--- src/rtl/ternary_pkg.sv ---
// Shared trit encodings, op codes and controller states for the ternary serial ALU.
package ternary_pkg;

  // Trit codes as {bit1,bit0}
  localparam logic [1:0] T0   = 2'b00;
  localparam logic [1:0] T1   = 2'b01;
  localparam logic [1:0] T2   = 2'b10;
  localparam logic [1:0] TINV = 2'b11;

  // Operation select codes
  localparam logic [1:0] OP_MIN  = 2'b00;
  localparam logic [1:0] OP_MAX  = 2'b01;
  localparam logic [1:0] OP_CONS = 2'b10;
  localparam logic [1:0] OP_ANY  = 2'b11;

  typedef enum logic [1:0] {
    S_IDLE = 2'd0,
    S_RUN  = 2'd1,
    S_DONE = 2'd2
  } state_t;

  // Bit1-dominant interpretation: code 11 reads as 2
  function automatic logic [1:0] tern_norm(input logic [1:0] t);
    return t[1] ? T2 : t;
  endfunction

endpackage

--- src/rtl/ternary_trit_op.sv ---
// Single-trit combinational operator (min / max / consensus / any).
// TERNARY_INVALID_CHECK_EN: flag code 11 and force the result trit to 00;
// otherwise code 11 is read as 2 and the invalid flag stays low.
module ternary_trit_op
  import ternary_pkg::*;
(
  input  logic [1:0] i_a,
  input  logic [1:0] i_b,
  input  logic [1:0] i_op,
  output logic [1:0] o_res,
  output logic       o_inv
);

  logic [1:0] w_a;
  logic [1:0] w_b;
  logic [1:0] w_r;

  // Operand conditioning, op evaluation and invalid masking
  always_comb begin
`ifdef TERNARY_INVALID_CHECK_EN
    w_a   = i_a;
    w_b   = i_b;
    o_inv = (i_a == TINV) || (i_b == TINV);
`else
    w_a   = tern_norm(i_a);
    w_b   = tern_norm(i_b);
    o_inv = 1'b0;
`endif
    w_r = T1;
    case (i_op)
      OP_MIN:  w_r = (w_a < w_b) ? w_a : w_b;
      OP_MAX:  w_r = (w_a > w_b) ? w_a : w_b;
      OP_CONS: w_r = ((w_a == w_b) && (w_a != T1)) ? w_a : T1;
      OP_ANY: begin
        if (w_a == T1)       w_r = w_b;
        else if (w_b == T1)  w_r = w_a;
        else if (w_a == w_b) w_r = w_a;
        else                 w_r = T1;
      end
      default: w_r = T1;
    endcase
    o_res = o_inv ? T0 : w_r;
  end

endmodule

--- src/rtl/ternary_serial_alu.sv ---
// Trit-serial ternary ALU: accepts an operand pair in IDLE, evaluates one
// trit per cycle LSB first in RUN, presents the word in DONE until consumed.
// TERNARY_INVALID_CHECK_EN enables invalid-code detection (sticky out_err).
module ternary_serial_alu
  import ternary_pkg::*;
#(
  parameter int WIDTH = 8
) (
  input  logic               clk,
  input  logic               rst_n,
  input  logic               in_valid,
  output logic               in_ready,
  input  logic [1:0]         op,
  input  logic [2*WIDTH-1:0] a,
  input  logic [2*WIDTH-1:0] b,
  output logic               out_valid,
  input  logic               out_ready,
  output logic [2*WIDTH-1:0] out,
  output logic               out_err
);

  localparam int CW = $clog2(WIDTH);
  localparam logic [CW-1:0] LAST = CW'(WIDTH - 1);

  state_t             r_state;
  state_t             w_next;
  logic [CW-1:0]      r_cnt;
  logic [2*WIDTH-1:0] r_a;
  logic [2*WIDTH-1:0] r_b;
  logic [1:0]         r_op;
  logic [2*WIDTH-1:0] r_out;
  logic               r_err;
  logic [1:0]         w_a_trit;
  logic [1:0]         w_b_trit;
  logic [1:0]         w_res_trit;
  logic               w_inv;

  // State register
  always_ff @(posedge clk) begin
    if (!rst_n) r_state <= S_IDLE;
    else        r_state <= w_next;
  end

  // Next-state and handshake outputs
  always_comb begin
    w_next    = r_state;
    in_ready  = 1'b0;
    out_valid = 1'b0;
    case (r_state)
      S_IDLE: begin
        in_ready = 1'b1;
        if (in_valid) w_next = S_RUN;
      end
      S_RUN: begin
        if (r_cnt == LAST) w_next = S_DONE;
      end
      S_DONE: begin
        out_valid = 1'b1;
        if (out_ready) w_next = S_IDLE;
      end
      default: w_next = S_IDLE;
    endcase
  end

  // Select the operand trits addressed by the counter
  always_comb begin
    w_a_trit = '0;
    w_b_trit = '0;
    for (int unsigned i = 0; i < WIDTH; i++) begin
      if (r_cnt == CW'(i)) begin
        w_a_trit = r_a[2*i +: 2];
        w_b_trit = r_b[2*i +: 2];
      end
    end
  end

  ternary_trit_op u_trit_op (
    .i_a   (w_a_trit),
    .i_b   (w_b_trit),
    .i_op  (r_op),
    .o_res (w_res_trit),
    .o_inv (w_inv)
  );

  // Operand latch, trit counter, result accumulation and sticky error
  always_ff @(posedge clk) begin
    if (!rst_n) begin
      r_cnt <= '0;
      r_a   <= '0;
      r_b   <= '0;
      r_op  <= '0;
      r_out <= '0;
      r_err <= 1'b0;
    end else begin
      case (r_state)
        S_IDLE: begin
          if (in_valid) begin
            r_a   <= a;
            r_b   <= b;
            r_op  <= op;
            r_out <= '0;
            r_err <= 1'b0;
            r_cnt <= '0;
          end
        end
        S_RUN: begin
          for (int unsigned i = 0; i < WIDTH; i++) begin
            if (r_cnt == CW'(i)) r_out[2*i +: 2] <= w_res_trit;
          end
          r_err <= r_err | w_inv;
          // Saturate on the last trit so the counter never wraps
          if (r_cnt != LAST) r_cnt <= r_cnt + 1'b1;
        end
        default: ;
      endcase
    end
  end

  assign out     = r_out;
  assign out_err = r_err;

endmodule

--- config.mk ---
export PLATFORM = asap7
export DESIGN_NAME = ternary_serial_alu
export DESIGN_NICKNAME = d
export VERILOG_FILES = /design/src/rtl/ternary_pkg.sv /design/src/rtl/ternary_trit_op.sv /design/src/rtl/ternary_serial_alu.sv
export SDC_FILE = /design/constraint.sdc
export NUM_CORES = 1
export LEC_CHECK = 0
export BUFFER_PORTS_ARGS = -buffer_cell BUFx4_ASAP7_75t_R
export CORE_UTILIZATION = 35
export CORNER = TC
export DETAILED_ROUTE_END_ITERATION = 12
export HOLD_SLACK_MARGIN = 15.0
export SLEW_MARGIN = 10
export SYNTH_ARGS = -nofsm -noshare
export SYNTH_HDL_FRONTEND = slang
export SYNTH_SLANG_ARGS = --single-unit
--- constraint.sdc ---
# times in ps, capacitances in fF
create_clock -name clk -period 577 [get_ports clk]
set_clock_uncertainty 5 [all_clocks]
set_input_delay 28.85 -clock clk [delete_from_list [all_inputs] [get_ports clk]]
set_output_delay 28.85 -clock clk [all_outputs]
set_load 5 [all_outputs]
==> results of run 1 <==
flip-flops by register name, indices dropped and copies added (netlist names):
name,flops
out,16
r_b,16
r_state,2
r_op,2
r_a,16
r_cnt,3
worst max-delay path, stage by stage, from the launching register on:
cell	delay, ps
DFFHQNx1	140
NOR2x1	40
OA211x2	47
AOI221x1	32
AND2x4	31
AND5x1	61
OR4x1	30
OA31x2	26
where the power goes:
| part | internal (mW) | total, mW | switching (mW) |
|---|---|---|---|
| Sequential | 0.122 | 0.129 | 0.00651 |
| Combinational | 0.0401 | 0.0728 | 0.0326 |
| Clock | 0.0420 | 0.0787 | 0.0367 |
| Total | 0.204 | 0.280 | 0.0759 |
metal layers:
| metal | global-route usage, % | up-vias |
|---|---|---|
| M4 | 1.83 | 28 |
| M1 | - | 1411 |
| M2 | 15.0 | 1809 |
| M6 | 0 | 0 |
| M3 | 11.9 | 142 |
| M5 | 1.62 | 0 |
| M7 | 0 | - |
worst min path at each step:
stage          slack, ps  startpoint                  end  cells past startpoint
5_1_grt               15        a[0]  r_a[0]$_SDFFE_PN0P_                      3
3_3_place_gp          67        b[9]  r_b[9]$_SDFFE_PN0P_                      2
3_5_place_dp          67        b[6]  r_b[6]$_SDFFE_PN0P_                      2
4_1_cts               15        b[1]  r_b[1]$_SDFFE_PN0P_                      3
2_1_floorplan         43        a[0]  r_a[0]$_SDFFE_PN0P_                      1
6_report              17        a[0]  r_a[0]$_SDFFE_PN0P_                      3
cells in the mapped netlist (2+ instances only):
cell type and number:
AND2x2 15, AND3x1 8, AND4x1 4, AO21x1 10, AO32x1 3, AOI221x1 2, BUFx12f 2, BUFx2 15
BUFx3 2, BUFx6f 5, DFFHQNx1 55, INVx1 42, INVx2 2, NAND2x1 34, NOR2x1 17, OA211x2 59
OA21x2 14, OA31x2 8, OAI21x1 4, OR2x2 16, OR3x1 4, OR4x1 12
through the flow:
step	hold slack, ps	setup slack, ps
finish	16.8	150
global route	15.3	137
CTS	15.1	153
detailed placement	67.2	154
global placement	67.0	160
floorplan	43.3	254
cells by family after synthesis:
| logic type | after synthesis | share of synthesized area, % |
|---|---|---|
| buf+inv | 70 | 10.6 |
| simple gates | 114 | 23.6 |
| compound gates | 105 | 29.3 |
| other cells | 1 | 0.0993 |
| flops | 55 | 36.4 |
layout make-up:
| type | count | share of cell area (%) |
|---|---|---|
| Inverter | 45 | 3.64 |
| Multi-Input combinational cell | 219 | 41.8 |
| Timing Repair Buffer | 124 | 19.1 |
| Clock buffer | 8 | 2.20 |
| Tap cell | 82 | 4.30 |
| Tie cell | 1 | 0.0786 |
| Sequential cell | 55 | 28.8 |
repair_timing:
action                                  CTS  global route
endpoints found under the hold margin    35            22
hold buffers                             46            22
endpoints found under the setup margin    0             0
==> metrics.txt, run 1 <==
number of remaining DRC errors 0; Clock Latency Late Sink between 60 and 70 ps; max-slew violation count 0; fin crit period 427 ps; # rows between 40 and 50; initial drt markers between 90 and 100; max-cap violations 0; fraction of registers with async set/reset 0%; Mapped Cells about 350; routed length per instance roughly 1.7 µm; I/O Pins 57; post-synthesis register bit count between 50 and 60; Initial Util between 30% and 40%; detailed placer's ending HPWL around 630 µm; headroom to the max-slew limit between 30% and 40%; post-synth top area cell DFFHQNx1; first-pass GRT wire length about 1400 µm; LEAKAGE 49.9 nW; die area about 170 µm²; Layout area overhead 26.4%; R2R Setup Slk 150 ps; highest clock rate approximately 2300 MHz; Die H ~13 µm; Max VDD drop about 2.3 mV; crit path capture out[12]$_SDFFE_PN0P_; final WL slightly below 900 µm; DR top layer M5; Final period util 73.9%; GP Congestion between 0.5 and 0.6; M4 wire len around 55 µm; CP startpoint kind register; Seq/Total Area, Yosys between 30 and 40%; fin util around 45%; # clock sinks 55; Inst Count DP 458; area of the multi-input gates about 23 µm²; Critical Path End Type register; cts repair resizes 0; CTS tree built; syn avg cell area ~0.13 µm²; GRT Total Usage roughly 6.2%; top cell type's share of synthesized area 36.4%; H-Tree Depth 2; drt first pass iters 2; M2 wire length ~400 µm; Main synth FF type DFFHQNx1; synth unique cells 34; total CTS buffers 5; pwr/cell area a little over 5000 mW/mm²; CTS root buffer BUFx4; FF-to-FF path depth 7; Ys Warns 1; Crit Path Category reg2reg; Finished Cell Area between 50 and 60 µm²; core box area ~120 µm²; die width about 13 µm; Crit Reg-Reg Endpoint out[12]$_SDFFE_PN0P_; Hold Path Class in2reg; share of cells above drive strength 1 a little under three fifths; number of global-route vias before repair between 3k and 4k; syn nets approximately 380; M3 Wirelength between 400 and 500 µm; leading cell type in the layout, fill and taps excluded BUFx2; Storage cell area ~16 µm²; Max clock buf depth 2; clock-pin slew on the worst setup and hold paths 31 ps; CP arrival approximately 470 ps; Final Total Pwr 280 µW; Fill cells roughly 630; grt ovf 0; outcome finished clean; setup_tns 0 ps; worst setup path start r_cnt[0]$_SDFFE_PN0P_; Routed Antenna Nets 0; DR vias/cell around 6.3; pin count of the biggest net entering global routing 57; final setup violation count 0; Post-Layout Cell Count 534; FF-to-FF Start r_cnt[0]$_SDFFE_PN0P_; CP Max Fanout 26; most frequent cells in the layout 69 x BUFx2, 60 x BUFx4, 59 x OA211x2, 55 x DFFHQNx1, 42 x INVx1; worst-margin pin slew 199 ps; via count 3390; Nets slightly below 500; antenna diode instance count 0; Final Hold Fails 0; Synth area leaders DFFHQNx1 36%, OA211x2 16%, NAND2x1 6.8%; Syn Std Cell Area 44.0 µm²; IO Port Bufs 55; Post-CTS Setup Inserts 0; RSZ-0062 raised after global routing no; placed inst area 49.5 µm²; Worst EP required 621 ps
Power figures use the tool's default switching activity.
==> run 2: changes to the inputs <==
Clock period 577 ps to 385 ps, I/O delays scaled along.
==> metrics.txt, run 2 (synthesized netlist as in run 1, its figures left out) <==
GRT Max-Usage Layer M2; FF-to-FF Start r_cnt[0]$_SDFFE_PN0P_; via count around 3.4k; share of cells above drive strength 1 a little under three fifths; number of global-route vias before repair roughly 3.3k; M4 Track Usage GR 2.06%; max-slew violation count 0; CP Max Fanout 19; CP bufs+invs 1; pin count of the biggest net entering global routing 56; headroom to the max-slew limit about two thirds; GRT Total Usage roughly 6.4%; Sw Share approximately 29%; hold endpoint r_state[1]$_SDFFE_PN0P_; Nets around 500; final WL roughly 910 µm; Routed Antenna Nets 0; DR vias/cell roughly 6.3; Hold Path Class in2reg; Clock Power Share 23.2%; drt first pass iters 4; M2 Track Usage GR between 10% and 20%; Crit Path Category reg2reg; Layout area overhead 27.2%; CP startpoint kind register; die area ~170 µm²; Initial Util 35.6%; sequential power share around half; Final Total Pwr around 390 µW; clock-pin slew on the worst setup and hold paths just under 30 ps; Fill cells 659; # rows 41; worst-margin pin slew ~110 ps; critical-path cell list BUFx3, NAND2x1, OA211x2, OR3x1, OR3x1, AND5x1, OR4x1, OA31x2; Clock Latency Late Sink 61 ps; Internal around 280 µW; outcome finished clean; HP Start out_ready; die width between 10 and 15 µm; max-cap violations 0; Die H between 10 and 15 µm; first-pass GRT wire length about 1500 µm; Max VDD drop 2.45 mV; most frequent cells in the layout 69 x BUFx2, 60 x BUFx4, 59 x OA211x2, 55 x DFFHQNx1, 42 x INVx1; delay-heaviest family, CP simple AND/OR/NAND/NOR gates; antenna diode instance count 0; slowest CP cell DFFHQNx1; CP arrival between 400 and 500 ps; Final Hold Fails 0; total CTS buffers 5; setup_tns 0 ps; detailed placer's ending HPWL around 660 µm; initial drt markers 80; Comb pwr share approximately 28%; R2R Setup Slk around 22 ps; hold path cells 5; switching component of the power around 110 µW; CP most frequent cell OR3x1; RSZ-0062 raised after global routing no; highest clock rate 2750 MHz; Worst EP required 438 ps; final setup violation count 0; pwr/cell area roughly 7000 mW/mm²; Final period util a little over nine tenths; GRT M3 Usage approximately an eighth; H-Tree Depth 2; GP Congestion around 0.55; I/O Pins 57; grt ovf 0; FF-to-FF path depth 8; # clock sinks between 50 and 60; Max clock buf depth 2; CTS tree built; routed length per instance between 1.5 and 2 µm; CTS root buffer BUFx4; core box area about 120 µm²; LEAKAGE between 50 and 60 nW; Post-CTS Setup Inserts 0; IO Port Bufs 55; leading cell type in the layout, fill and taps excluded BUFx2; number of remaining DRC errors 0; max incr delay on CP ~73 ps; Critical Path End Type register; Crit Reg-Reg Endpoint out[6]$_SDFFE_PN0P_; fin crit period ~360 ps
run 2: how the worst max path moves through the flow:
stage,start,to,slack [ps],cells past startpoint
2_1_floorplan,r_cnt[1]$_SDFFE_PN0P_,out[0]$_SDFFE_PN0P_,62,9
4_1_cts,r_cnt[0]$_SDFFE_PN0P_,out[10]$_SDFFE_PN0P_,24,8
5_1_grt,r_cnt[0]$_SDFFE_PN0P_,out[10]$_SDFFE_PN0P_,14,8
3_3_place_gp,r_cnt[0]$_SDFFE_PN0P_,out[8]$_SDFFE_PN0P_,29,8
6_report,r_cnt[0]$_SDFFE_PN0P_,out[6]$_SDFFE_PN0P_,22,8
3_5_place_dp,r_cnt[0]$_SDFFE_PN0P_,out[10]$_SDFFE_PN0P_,28,8
run 2: cell type report:
cell class | instances | area (µm²) | share of cell area [%]
Clock buffer | 6 | 0.714 | 1.28
Clock inverter | 1 | 0.102 | 0.182
Inverter | 45 | 2.03 | 3.62
Multi-Input combinational cell | 219 | 23.3 | 41.6
Sequential cell | 55 | 16.0 | 28.6
Tap cell | 82 | 2.39 | 4.27
Tie cell | 1 | 0.0437 | 0.0781
Timing Repair Buffer | 132 | 11.4 | 20.4
run 2: through the flow:
stage          setup slack [ps]  util [%]  hold WS, ps  instances  cell area (µm²)
4_1_cts                    23.5      45.3         15.0        541             56.0
3_3_place_gp               29.4      40.5         57.4        465             50.2
3_5_place_dp               27.5      40.5         57.6        465             50.2
5_1_grt                    13.7      45.3         15.7        541             56.0
2_1_floorplan              62.3         -         33.7        345             44.0
6_report                   22.0      45.3         14.6        541             56.0
run 2: worst min-delay path: stages:
cell,delay (ps)
BUFx2,13
BUFx4,21
INVx1,7
AO32x1,17
AND2x2,18
run 2: power by group through the flow:
| stage | clock, mW | combinational [mW] | sequential (mW) |
|---|---|---|---|
| 2_1_floorplan | 0 | 0.0848 | 0.196 |
| 3_3_place_gp | 0 | 0.101 | 0.198 |
| 6_report | 0.0914 | 0.112 | 0.191 |
| 3_5_place_dp | 0 | 0.101 | 0.198 |
| 4_1_cts | 0.0923 | 0.113 | 0.191 |
| 5_1_grt | 0.0973 | 0.118 | 0.192 |
run 2: routing by layer:
| metal | up-vias | wire, µm |
|---|---|---|
| M2 | 1830 | 384 |
| M1 | 1426 | - |
| M4 | 30 | 53 |
| M3 | 142 | 441 |
| M5 | 0 | 26 |
| M7 | - | 0 |
| M6 | 0 | 0 |
run 2: what timing repair did:
| item | 4_1_cts | 5_1_grt |
|---|---|---|
| hold buffers | 69 | 0 |
| endpoints found under the hold margin | 35 | 0 |
| resized for setup | 0 | 0 |
